**config.mk**
```make
export PLATFORM = ihp-sg13g2
export DESIGN_NAME = instr_decode_pipe
export DESIGN_NICKNAME = d
export VERILOG_FILES = /design/src/rtl/instr_decode_pipe_pkg.sv /design/src/rtl/instr_field_decode.sv /design/src/rtl/instr_decode_pipe.sv
export SDC_FILE = /design/constraint.sdc
export NUM_CORES = 1
export LEC_CHECK = 0
export BUFFER_PORTS_ARGS = -buffer_cell sg13g2_buf_2
export CORE_MARGIN = 20
export CORE_UTILIZATION = 57
export CTS_CLUSTER_SIZE = 5
export DETAILED_ROUTE_END_ITERATION = 16
export GPL_TIMING_DRIVEN = 0
export HOLD_SLACK_MARGIN = 0.08
export PLACE_DENSITY = 0.86
export SLEW_MARGIN = 15
export SYNTH_ARGS = -nofsm -noshare
export SYNTH_HDL_FRONTEND = slang
export SYNTH_SLANG_ARGS = --single-unit
```
**constraint.sdc**
```tcl
create_clock -name i_CLK -period 2.1 [get_ports i_CLK]
set_input_delay 0.105 -clock i_CLK [delete_from_list [all_inputs] [get_ports i_CLK]]
set_output_delay 0.105 -clock i_CLK [all_outputs]
set_load 0.02 [all_outputs]
```
**src/rtl/instr_decode_pipe_pkg.sv**
```systemverilog
// Shared constants for the instruction decode pipeline: mode codes, opcode
// codes, ALU operation codes, FSM state encoding and instruction field macros.
// Optional feature macro used by the design: INSTR_DECODE_ILLEGAL_TRAP_EN.

`ifndef INSTR_DECODE_PIPE_PKG_SV
`define INSTR_DECODE_PIPE_PKG_SV

// Field extraction in terms of the word width (IW) and register address width (RW)
`define IDP_MODE(word, IW)   word[(IW)-1 -: 2]
`define IDP_OPCODE(word, IW) word[(IW)-3 -: 4]
`define IDP_R1(word, RW)     word[2*(RW)-1 -: (RW)]
`define IDP_R2(word, RW)     word[(RW)-1:0]

package instr_decode_pipe_pkg;

  // Instruction modes
  localparam logic [1:0] MODE_REG = 2'b00;
  localparam logic [1:0] MODE_DAT = 2'b01;

  // Register-mode opcodes
  localparam logic [3:0] OP_SHOWR = 4'd0;
  localparam logic [3:0] OP_ADD   = 4'd1;
  localparam logic [3:0] OP_SUB   = 4'd2;
  localparam logic [3:0] OP_AND   = 4'd3;
  localparam logic [3:0] OP_OR    = 4'd4;

  // Data-mode opcodes
  localparam logic [3:0] OP_LDI   = 4'd0;
  localparam logic [3:0] OP_ADDI  = 4'd1;

  // ALU operation codes (zero-extended to ALUOP_W at the ports)
  localparam logic [2:0] ALU_PD1  = 3'd0;
  localparam logic [2:0] ALU_ADD  = 3'd1;
  localparam logic [2:0] ALU_SUB  = 3'd2;
  localparam logic [2:0] ALU_AND  = 3'd3;
  localparam logic [2:0] ALU_OR   = 3'd4;
  localparam logic [2:0] ALU_PIMM = 3'd5;

  // Decoder FSM: waiting for an opcode word, or for the immediate of a DAT instruction
  typedef enum logic [0:0] {
    S_OP  = 1'b0,
    S_IMM = 1'b1
  } state_t;

endpackage

`endif

```
**src/rtl/instr_field_decode.sv**
```systemverilog
// Purely combinational mode/opcode decoder producing the control part of a
// decoded bundle. Words that are not legal instructions decode as a PD1
// no-op with o_Illegal set.

module instr_field_decode
  import instr_decode_pipe_pkg::*;
#(
  parameter int ALUOP_W = 4
) (
  input  logic [1:0]         i_Mode,
  input  logic [3:0]         i_Opcode,
  output logic [ALUOP_W-1:0] o_ALUOp,
  output logic               o_WriteBack,
  output logic               o_ShowR1,
  output logic               o_UseImm,
  output logic               o_Illegal
);

  logic [2:0] w_alu;

  // Map mode/opcode to control signals; anything unlisted is illegal
  always_comb begin
    w_alu       = ALU_PD1;
    o_WriteBack = 1'b0;
    o_ShowR1    = 1'b0;
    o_UseImm    = 1'b0;
    o_Illegal   = 1'b0;
    case (i_Mode)
      MODE_REG: begin
        case (i_Opcode)
          OP_SHOWR: begin w_alu = ALU_PD1; o_ShowR1    = 1'b1; end
          OP_ADD:   begin w_alu = ALU_ADD; o_WriteBack = 1'b1; end
          OP_SUB:   begin w_alu = ALU_SUB; o_WriteBack = 1'b1; end
          OP_AND:   begin w_alu = ALU_AND; o_WriteBack = 1'b1; end
          OP_OR:    begin w_alu = ALU_OR;  o_WriteBack = 1'b1; end
          default:  o_Illegal = 1'b1;
        endcase
      end
      MODE_DAT: begin
        case (i_Opcode)
          OP_LDI:  begin w_alu = ALU_PIMM; o_WriteBack = 1'b1; o_UseImm = 1'b1; end
          OP_ADDI: begin w_alu = ALU_ADD;  o_WriteBack = 1'b1; o_UseImm = 1'b1; end
          default: o_Illegal = 1'b1;
        endcase
      end
      default: o_Illegal = 1'b1;
    endcase
  end

  assign o_ALUOp = ALUOP_W'(w_alu);

endmodule

```
**src/rtl/instr_decode_pipe.sv**
```systemverilog
// Registered valid/ready instruction decoder. REG words decode in one beat;
// DAT words hold their opcode/registers until the following immediate word.
// Optional feature: define INSTR_DECODE_ILLEGAL_TRAP_EN to emit flagged
// bundles for illegal words and count them (o_Illegal, o_IllegalCnt).

module instr_decode_pipe
  import instr_decode_pipe_pkg::*;
#(
  parameter int INSTR_W = 16,
  parameter int RADDR_W = 3,
  parameter int ALUOP_W = 4
) (
  input  logic               i_CLK,
  input  logic               i_RSTn,
  input  logic [INSTR_W-1:0] i_Instr,
  input  logic               i_InstrValid,
  output logic               o_InstrReady,
  output logic               o_Valid,
  input  logic               i_Ready,
  output logic [RADDR_W-1:0] o_AddrReg1,
  output logic [RADDR_W-1:0] o_AddrReg2,
  output logic [ALUOP_W-1:0] o_ALUOp,
  output logic               o_WriteBack,
  output logic               o_ShowR1,
  output logic               o_UseImm,
`ifdef INSTR_DECODE_ILLEGAL_TRAP_EN
  output logic               o_Illegal,
  output logic [7:0]         o_IllegalCnt,
`endif
  output logic [INSTR_W-1:0] o_Imm
);

  state_t r_state, w_state_nxt;

  logic [3:0]         r_hold_op;
  logic [RADDR_W-1:0] r_hold_r1, r_hold_r2;

  logic               r_valid, r_wb, r_show, r_useimm;
  logic [RADDR_W-1:0] r_a1, r_a2;
  logic [ALUOP_W-1:0] r_alu;
  logic [INSTR_W-1:0] r_imm;

  logic               w_in_fire, w_out_fire, w_load, w_hold_en;
  logic [1:0]         w_dec_mode;
  logic [3:0]         w_dec_op;
  logic [ALUOP_W-1:0] w_dec_alu;
  logic               w_dec_wb, w_dec_show, w_dec_useimm, w_dec_illegal;

  assign o_InstrReady = !r_valid || i_Ready;
  assign w_in_fire    = i_InstrValid && o_InstrReady;
  assign w_out_fire   = r_valid && i_Ready;

  // In S_IMM the control fields come from the held DAT opcode, not the incoming word
  assign w_dec_mode = (r_state == S_IMM) ? MODE_DAT  : `IDP_MODE(i_Instr, INSTR_W);
  assign w_dec_op   = (r_state == S_IMM) ? r_hold_op : `IDP_OPCODE(i_Instr, INSTR_W);

  instr_field_decode #(.ALUOP_W(ALUOP_W)) u_field_decode (
    .i_Mode      (w_dec_mode),
    .i_Opcode    (w_dec_op),
    .o_ALUOp     (w_dec_alu),
    .o_WriteBack (w_dec_wb),
    .o_ShowR1    (w_dec_show),
    .o_UseImm    (w_dec_useimm),
    .o_Illegal   (w_dec_illegal)
  );

  // Next-state, output-register load and DAT holding-register capture decisions
  always_comb begin
    w_state_nxt = r_state;
    w_load      = 1'b0;
    w_hold_en   = 1'b0;
    if (w_in_fire) begin
      if (r_state == S_IMM) begin
        w_load      = 1'b1;
        w_state_nxt = S_OP;
      end else if (w_dec_illegal) begin
`ifdef INSTR_DECODE_ILLEGAL_TRAP_EN
        w_load = 1'b1;
`else
        w_load = 1'b0;
`endif
      end else if (w_dec_mode == MODE_DAT) begin
        w_hold_en   = 1'b1;
        w_state_nxt = S_IMM;
      end else begin
        w_load = 1'b1;
      end
    end else begin
      w_state_nxt = r_state;
    end
  end

  // FSM state register
  always_ff @(posedge i_CLK or negedge i_RSTn) begin
    if (!i_RSTn) r_state <= S_OP;
    else         r_state <= w_state_nxt;
  end

  // Capture opcode and register fields of a DAT word while its immediate is awaited
  always_ff @(posedge i_CLK or negedge i_RSTn) begin
    if (!i_RSTn) begin
      r_hold_op <= 4'd0;
      r_hold_r1 <= '0;
      r_hold_r2 <= '0;
    end else if (w_hold_en) begin
      r_hold_op <= `IDP_OPCODE(i_Instr, INSTR_W);
      r_hold_r1 <= `IDP_R1(i_Instr, RADDR_W);
      r_hold_r2 <= `IDP_R2(i_Instr, RADDR_W);
    end
  end

  // Output bundle register: load a new bundle (possibly while draining), else clear valid on drain
  always_ff @(posedge i_CLK or negedge i_RSTn) begin
    if (!i_RSTn) begin
      r_valid  <= 1'b0;
      r_alu    <= '0;
      r_wb     <= 1'b0;
      r_show   <= 1'b0;
      r_useimm <= 1'b0;
      r_a1     <= '0;
      r_a2     <= '0;
      r_imm    <= '0;
    end else if (w_load) begin
      r_valid  <= 1'b1;
      r_alu    <= w_dec_alu;
      r_wb     <= w_dec_wb;
      r_show   <= w_dec_show;
      r_useimm <= w_dec_useimm;
      r_a1     <= (r_state == S_IMM) ? r_hold_r1 : `IDP_R1(i_Instr, RADDR_W);
      r_a2     <= (r_state == S_IMM) ? r_hold_r2 : `IDP_R2(i_Instr, RADDR_W);
      r_imm    <= (r_state == S_IMM) ? i_Instr : '0;
    end else if (w_out_fire) begin
      r_valid <= 1'b0;
    end
  end

`ifdef INSTR_DECODE_ILLEGAL_TRAP_EN
  logic       r_illegal;
  logic [7:0] r_ill_cnt;

  // Illegal flag travels with the bundle; the counter saturates at 255
  always_ff @(posedge i_CLK or negedge i_RSTn) begin
    if (!i_RSTn) begin
      r_illegal <= 1'b0;
      r_ill_cnt <= 8'd0;
    end else if (w_load) begin
      r_illegal <= w_dec_illegal;
      if (w_dec_illegal && (r_ill_cnt != 8'hFF)) r_ill_cnt <= r_ill_cnt + 8'd1;
    end
  end

  assign o_Illegal    = r_illegal;
  assign o_IllegalCnt = r_ill_cnt;
`endif

  assign o_Valid     = r_valid;
  assign o_ALUOp     = r_alu;
  assign o_WriteBack = r_wb;
  assign o_ShowR1    = r_show;
  assign o_UseImm    = r_useimm;
  assign o_AddrReg1  = r_a1;
  assign o_AddrReg2  = r_a2;
  assign o_Imm       = r_imm;

endmodule

```
==> results of run 1 <==
[cell families (layout without fill, tap and decap cells)]
logic type             count (synthesis)  in the layout
buffers and inverters                 32            117
and+or+nand+nor                       41             41
AOI/OAI and AO/OA                     30             30
muxes                                 23             23
DFF                                   40             40
other                                  1              1
[worst max path at each step]
stage / to / cells past startpoint / slack, ps / start
floorplan: o_AddrReg1[0] / 7 / 1080 / o_Valid
global placement: o_AddrReg1[0] / 6 / 1040 / r_state
detailed placement: o_Imm[9] / 8 / 650 / r_state
CTS: o_Imm[9] / 8 / 620 / r_state
global route: o_Imm[9] / 8 / 500 / r_state
finish: o_Imm[9] / 8 / 610 / r_state
[tightest hold or removal path: cells and delay by family]
| family | cells | cell delay [ps] |
|---|---|---|
| AOI/OAI and AO/OA | 1 | 40 |
| and+or+nand+nor | 1 | 60 |
| buffers and inverters | 1 | 80 |
[cell type report]
type	instances	area (um2)
fill	216	1250
tie	1	7.26
inverter	21	114
multi-input combinational	94	1100
sequential	40	1960
clock buffer	9	131
buffer	11	165
timing repair buffer	76	758
[flip-flops by register name, summed over array words and instances (netlist names)]
name	count
o_ALUOp	3
r_hold_r1	3
o_UseImm	1
o_AddrReg2	3
o_WriteBack	1
o_ShowR1	1
o_Imm	16
o_Valid	1
r_hold_r2	3
r_hold_op	4
o_AddrReg1	3
r_state	1
[power by group]
| part | internal (mW) | total, mW | switching, mW |
|---|---|---|---|
| registers | 1.26 | 1.31 | 0.0535 |
| logic | 0.180 | 0.386 | 0.206 |
| clock network | 0.157 | 0.322 | 0.165 |
| total | 1.59 | 2.02 | 0.424 |
[through the flow]
| stage | std cells | hold slack (ps) | power [mW] | setup slack, ps |
|---|---|---|---|---|
| 6_report | 252 | 94.7 | 2.02 | 614 |
| 5_1_grt | 252 | 89.3 | 2.09 | 497 |
| 4_1_cts | 252 | 83.3 | 2.03 | 623 |
| 3_5_place_dp | 230 | 272 | 1.70 | 649 |
| 3_3_place_gp | 216 | 267 | 1.67 | 1040 |
| 2_1_floorplan | 167 | 202 | 1.51 | 1080 |
[cells in the mapped netlist, types with 3 or more instances]
master / n / area [um2]
inv_1: 21 / 114
mux2_1: 23 / 417
buf_2: 4 / 36.3
a22oi_1: 3 / 32.5
dfrbpq_1: 40 / 1960
nor2_1: 3 / 21.8
o21ai_1: 20 / 181
nand3_1: 17 / 154
a21oi_1: 4 / 36.3
nand2_1: 4 / 29.0
and2_1: 7 / 63.5
buf_1: 3 / 21.8
[per-layer routing]
| layer | part of all wire, % | up-vias |
|---|---|---|
| Metal5 | 0 | - |
| Metal4 | 2.1 | 0 |
| Metal3 | 42 | 34 |
| Metal2 | 56 | 724 |
| Metal1 | - | 765 |
[repair_timing]
item                      in CTS  in global routing
hold endpoints to repair      13                  0
setup buffers                  0                  0
hold buffers                  13                  0
resized for setup              0                  0
==> run metrics, run 1 <==
outcome=complete, no violations; Ant. Diodes=0; H-tree depth=3; clock-pin slew on the worst setup and hold paths=40 ps; Post-Syn Area=3350 um2; Fin. Hold Viols=0; Avg WL per Cell=27.7 um; Die Span X=117 um; Max transition margin=90.9%; clk buf depth=2; DRT Wirelength=6970 um; Cell Area, Placed=3890 um2; r2r setup slk=610 ps; largest net degree at the start of global routing=9; Placer Congestion=0.529; Worst Skew=5.88 ps; Worst Path Buf+Inv=6; router iterations before antenna repair=4; Final ANT Viol Nets=0; Die ar.=13600 um2; critical path arrival=1570 ps; HP Class=in2reg; GRT Overall Usage=7.39%; # DRC=0; Least-Margin Pin Slew=229 ps; multiplexer share of the synthesized area=12.5%; post-synthesis instance total=167; Seq/Total Area, Yosys=58.6%; Setup violations, final=0; RSZ-0062 raised after global routing=false; P&R area growth vs syn=26.6%; Die Y=117 um; I/O Buffers=49; hold depth=3; Worst setup EP type=flop; CTS tree=built; Synth cell types=26; number of global-route vias before repair=1604; DR vias/cell=6.04; Synth Register Bits=40; I/O pin total=51; num rows=19; Crit path max-delay family=buffers and inverters; routed wl Metal3=2920 um; Tap Count=0; total core area=5480 um2; Min-Delay Endpoint=o_Imm[13]; dpl hpwl=5400 um; Max Cap Viol=0; PwrDens=476 nW/um2; Crit Path Max Fanout=8; LEAKAGE=112 nW; fin crit share=70.8%; ratio of cells with drive above 1 in the final layout=27.4%; slowest cell on the critical path=dfrbpq_1; max-fanout violation count=0; most frequent cells in the layout=buf_2, dfrbpq_1, mux2_1; Sink Count=40; complex-gate fraction of the synthesized area=8.67%; critical path class=reg2reg; Max Transition Viols Final=0; reg2reg end=o_Imm[9]; final core utilization=77.3%; Metal2 GRT Util=20.1%; HP Start=i_Instr[13]; initial core utilization=61.0%; CP startpoint kind=flop; Critical Path Most Common Cell=buf_1; critical-path cell list=buf_2, buf_1, buf_2, buf_1, buf_1, buf_1, nand3_1, o21ai_1; Root Buffer=buf_4; Slowest Stage Delay on Critical Path=220 ps; post-synthesis net count=187; layer with the highest usage=Metal2; Metal3 Usage GRT=10.7%; Warnings, synthesis=1; Metal4 global-route usage=0%; VDD IR max=2670 uV; initial antenna violation count=0; worst-case reg-to-reg path depth=8; Final #Nets=274; fmax=0.673 GHz; post-route cell area=4230 um2; CP Data Required Time=2190 ps; post-synthesis xor/xnor area fraction=0%; Mean Syn Cell Area=20.0 um2; combinational family with the most area after synthesis=multiplexers; first-pass GRT wire length=10900 um; CTS Buf Count=9; most common cell after layout, fill and taps aside=buf_2; routed length on Metal4=149 um; Simple-Gate Fraction of Synth Area=11.7%; predominant post-synthesis flop cell=dfrbpq_1; Vias=1523; minimum clock period=1490 ps; initial DRC count=102; grt ovf=0; DRT Metal2 WL=3900 um; worst skew pair latency=220 ps; final setup TNS=0 ps; Worst R2R Start=r_state
Power figures use the tool's default switching activity.
==> run 2: changes to the inputs <==
Settings changed: CORE_UTILIZATION 57 to 48, PLACE_DENSITY 0.86 to 0.76.
Clock period 2.1 ns to 1.3 ns, I/O delays scaled along.
==> run metrics, run 2 (same netlist as run 1, synthesis figures left out) <==
outcome=complete, no violations; initial antenna violation count=0 (unchanged); final hold slack=159 ps (+63.9 ps); Avg WL per Cell=26.2 um (-5.2%); max reg flops=16 (unchanged); P&R area growth vs syn=30.0%; RSZ-0062 raised after global routing=false; clock-pin slew on the worst setup and hold paths=40 ps (about the same); clk buf depth=2 (unchanged); PwrDens=747 nW/um2 (+57%); Fin. Hold Viols=0 (unchanged); Max transition margin=91.0% (+0.12 points); post-route cell area=4350 um2 (+2.7%); Max Transition Viols Final=0 (unchanged); Final Power=3.25 mW (+61%); I/O pin total=51 (unchanged); CTS Buf Count=9 (unchanged); I/O Buffers=49 (unchanged); fin crit share=96.7%; router iterations before antenna repair=4 (unchanged); minimum clock period=1260 ps; number of global-route vias before repair=1684 (+5.0%); DRT Wirelength=6790 um (-2.6%); Max Cap Viol=0 (unchanged); DR vias/cell=5.81 (-3.8%); worst skew pair latency=220 ps (about the same); largest net degree at the start of global routing=9 (unchanged); dpl hpwl=5060 um (-6.3%); Crit Path Max Fanout=8 (unchanged); ratio of cells with drive above 1 in the final layout=28.6% (+1.2 points); Placer Congestion=0.572 (+8.0%); Die Span X=123 um (+5.9%); Least-Margin Pin Slew=226 ps (-2.92 ps); Worst Skew=4.55 ps (-1.33 ps); Final ANT Viol Nets=0 (unchanged); Die Y=123 um (+5.9%); critical path arrival=1360 ps (-210 ps); H-tree depth=3 (unchanged); most common cell after layout, fill and taps aside=buf_2; total core area=6590 um2 (+20%); CP startpoint kind=input port; Worst setup EP type=flop; first-pass GRT wire length=10700 um (-2.4%); Die ar.=15200 um2 (+12%); initial DRC count=105 (+2.9%); Cell Area, Placed=3900 um2 (+0.19%); Ant. Diodes=0 (unchanged); Final #Nets=281 (+2.6%); LEAKAGE=171 nW (+53%); HP Class=in2async; Tap Count=0 (unchanged); # DRC=0 (unchanged); initial core utilization=50.8% (-10 points); num rows=21 (+2); VDD IR max=9450 uV (+250%); Setup violations, final=0 (unchanged); max-fanout violation count=0 (unchanged); Sink Count=40 (unchanged); fmax=0.796 GHz; GRT Overall Usage=6.30% (-1.1 points); Vias=1506 (-1.1%); most frequent cells in the layout=buf_2, dfrbpq_1, mux2_1; CP Data Required Time=1400 ps (-790 ps); CTS tree=built; critical path class=in2reg; Root Buffer=buf_4; grt ovf=0 (unchanged)
==> run 2: critical path, stage by stage <==
cell and delay (ps):
dlygate4sd3_1 360, buf_2 110, o21ai_1 90, a21o_2 130
and2_1 110, buf_8 100, buf_16 70, buf_2 140
mux2_1 190
==> run 2: final timing paths <==
| check | from | to | slack, ps | depth (start not counted) |
|---|---|---|---|---|
| hold reg to reg | r_hold_op[1] | r_hold_op[1] | 290 | 1 |
| setup reg to reg | r_state | o_AddrReg1[0] | 60 | 7 |
| hold / removal | i_RSTn | r_state | 160 | 2 |
| max in group asynchronous | i_RSTn | o_WriteBack | 590 | 4 |
| setup / recovery | i_Instr[10] | o_AddrReg1[0] | 40 | 9 |
| min in group i_CLK | i_Instr[11] | o_ALUOp[1] | 190 | 4 |
==> run 2: layer usage <==
layer	global-route usage (%)	up-vias	wire, um	share of wire (%)
Metal1	-	778	-	-
Metal2	15.6	710	3600	53
Metal3	10.2	18	3090	45
Metal4	0	0	105	1.5
Metal5	0	-	0	0
==> run 2: what timing repair did <==
action | 4_1_cts | 5_1_grt
hold buffers | 18 | 0
pin swaps | 1 | 2
setup buffers | 1 | 0
setup endpoints to repair | 16 | 16
resized for setup | 3 | 4
endpoints found under the hold margin | 24 | 0
==> run 2: area by class of cell <==
class                           instances  area (um2)
Tie cell                                1        7.26
Timing Repair Buffer                   83         875
Clock buffer                            9         131
Inverter                               21         114
Multi-Input combinational cell         94        1100
Sequential cell                        40        1960
Buffer                                 11         165
Fill cell                             324        2240
==> run 2: report_power, final <==
group	switching [mW]	internal (mW)
logic	0.332	0.300
clock network	0.255	0.253
registers	0.0806	2.03
total	0.668	2.58
==> run 2: per-stage QoR <==
step | TNS, ps | setup slack [ps] | cells | utilization (%)
after global routing | 0 | 0.129 | 259 | 66.0
after floorplan | 0 | 284 | 167 | -
after global placement | 0 | 217 | 216 | 57.5
after detailed placement | -1180 | -107 | 231 | 59.2
final | 0 | 43.1 | 259 | 66.0
after CTS | 0 | 5.62 | 259 | 65.8
==> run 3: changes to the inputs <==
--- a/config.mk
+++ b/config.mk
@@ -15,2 +15,3 @@
 export PLACE_DENSITY = 0.76
+export REMOVE_ABC_BUFFERS = 1
 export SLEW_MARGIN = 15
==> constraint.sdc (replaced) <==
create_clock -name i_CLK -period 1.3 [get_ports i_CLK]
set_input_delay 0.195 -clock i_CLK [delete_from_list [all_inputs] [get_ports i_CLK]]
set_output_delay 0.195 -clock i_CLK [all_outputs]
set_load 0.02 [all_outputs]
==> run metrics, run 3 (same netlist as run 1, synthesis figures left out) <==
Max transition margin=90.5% (-0.48 points); CTS Buf Count=9 (unchanged); Tap Count=0 (unchanged); routed length on Metal4=63 um (-40%); Crit Path Max Fanout=8 (unchanged); HP Class=in2reg; CP startpoint kind=flop; HP Start=i_Instr[9]; initial core utilization=50.8% (unchanged); most common cell after layout, fill and taps aside=buf_2; Setup crit start=o_Valid; Post-CTS Hold Fix Bufs=0 (-18); grt ovf=0 (unchanged); largest net degree at the start of global routing=9 (unchanged); num rows=21 (unchanged); max reg flops=16 (unchanged); DR vias/cell=5.83 (+0.35%); post-route cell area=4030 um2 (-7.5%); critical path class=reg2reg; Avg WL per Cell=26.7 um (+2.0%); Least-Margin Pin Slew=238 ps (+12.2 ps); DRT Metal2 WL=3210 um (-11%); placed cell count=225 (-2.6%); Root Buffer=buf_4; RSZ-0062 raised after global routing=false; CP Data Required Time=1400 ps (about the same); # DRC=0 (unchanged); Fin. Hold Viols=0 (unchanged); Sink Count=40 (unchanged); P&R area growth vs syn=20.3%; Ant. Diodes=0 (unchanged); I/O Buffers=49 (unchanged); outcome=complete, no violations; Max Transition Viols Final=0 (unchanged); I/O pin total=51 (unchanged); clock-pin slew on the worst setup and hold paths=40 ps (about the same); Die Y=123 um (unchanged); routed wl Metal3=3040 um (-1.7%); number of global-route vias before repair=1538 (-8.7%); critical path arrival=1350 ps (about the same); LEAKAGE=183 nW (+7.2%); Die Span X=123 um (unchanged); Final ANT Viol Nets=0 (unchanged); initial DRC count=55 (-48%); fin crit share=95.4% (-1.3 points); minimum clock period=1240 ps (-16.3 ps); Worst setup EP type=flop; clk buf depth=2 (unchanged); dpl hpwl=4860 um (-4.0%); Max Cap Viol=0 (unchanged); VDD IR max=3070 uV (-68%); worst skew pair latency=220 ps (about the same); fmax=0.806 GHz (+1.3%); fin cells=236 (-8.9%); PwrDens=798 nW/um2 (+6.9%); CTS tree=built; Cell Area, Placed=3770 um2 (-3.3%); router iterations before antenna repair=4 (unchanged); DRT Wirelength=6310 um (-7.1%); first-pass GRT wire length=9830 um (-8.0%); initial antenna violation count=0 (unchanged); Final #Nets=258 (-8.2%); Die ar.=15200 um2 (unchanged); max-fanout violation count=0 (unchanged); H-tree depth=3 (unchanged); Setup violations, final=0 (unchanged); total core area=6590 um2 (unchanged); ratio of cells with drive above 1 in the final layout=30.9% (+2.4 points); most frequent cells in the layout=buf_2, dfrbpq_1, mux2_1; Worst R2R Start=o_Valid; Worst Skew=3.49 ps (-1.06 ps); Placer Congestion=0.567 (-0.84%); GRT Overall Usage=5.86% (-0.44 points); Vias=1377 (-8.6%)
## run 3: layout make-up
type                       count  area (um2)
fill                         350        2570
sequential                    40        1960
multi-input combinational     94        1100
timing repair buffer          71         709
clock buffer                   9         131
inverter                      21         114
tie                            1        7.26
## run 3: worst max-delay path: stages (launching register included)
cell and delay (ps):
dfrbpq_1 190, nand2b_2 50, and2_2 130, buf_8 90, buf_4 110, buf_4 120, and2_2 170, buf_8 110
mux2_1 160
## run 3: per-layer routing
| metal | track usage, % | vias up | share of wire [%] |
|---|---|---|---|
| Metal2 | 13.4 | 628 | 51 |
| Metal1 | - | 733 | - |
| Metal3 | 10.3 | 16 | 48 |
| Metal5 | 0 | - | 0 |
| Metal4 | 0 | 0 | 1.0 |
## run 3: worst paths after layout
check / to / slack, ps / cells past startpoint
min in group asynchronous: r_hold_op[2] / 280 / 2
worst min register to register: r_hold_op[3] / 280 / 1
max in group asynchronous: o_Imm[0] / 460 / 4
worst min-delay path: o_Imm[9] / 140 / 3
worst max register to register: o_AddrReg1[0] / 60 / 8
worst max-delay path: o_AddrReg1[0] / 60 / 8
## run 3: metrics by stage
stage | setup WS (ps) | power [mW] | hold WS, ps | util [%] | setup TNS, ps
CTS | -35.6 | 3.23 | 132 | 60.2 | -203
finish | 59.3 | 3.21 | 144 | 61.1 | 0
detailed placement | -630 | 2.72 | 266 | 57.2 | -17430
global placement | -464 | 2.69 | 266 | 55.0 | -13190
global route | 2.59 | 3.35 | 135 | 61.1 | 0
floorplan | -155 | 2.43 | 255 | - | -1990
## run 3: where the power goes
group / switching [mW] / internal (mW) / total, mW
Clock: 0.254 / 0.253 / 0.507
Combinational: 0.321 / 0.274 / 0.595
Sequential: 0.0836 / 2.03 / 2.11
Total: 0.658 / 2.56 / 3.21
## run 3: timing repair
action                     4_1_cts  5_1_grt
setup buffers                    4        0
pin swaps                        3        2
gates resized for setup         14       10
hold endpoints to repair         0        0
setup endpoints to repair       39       26
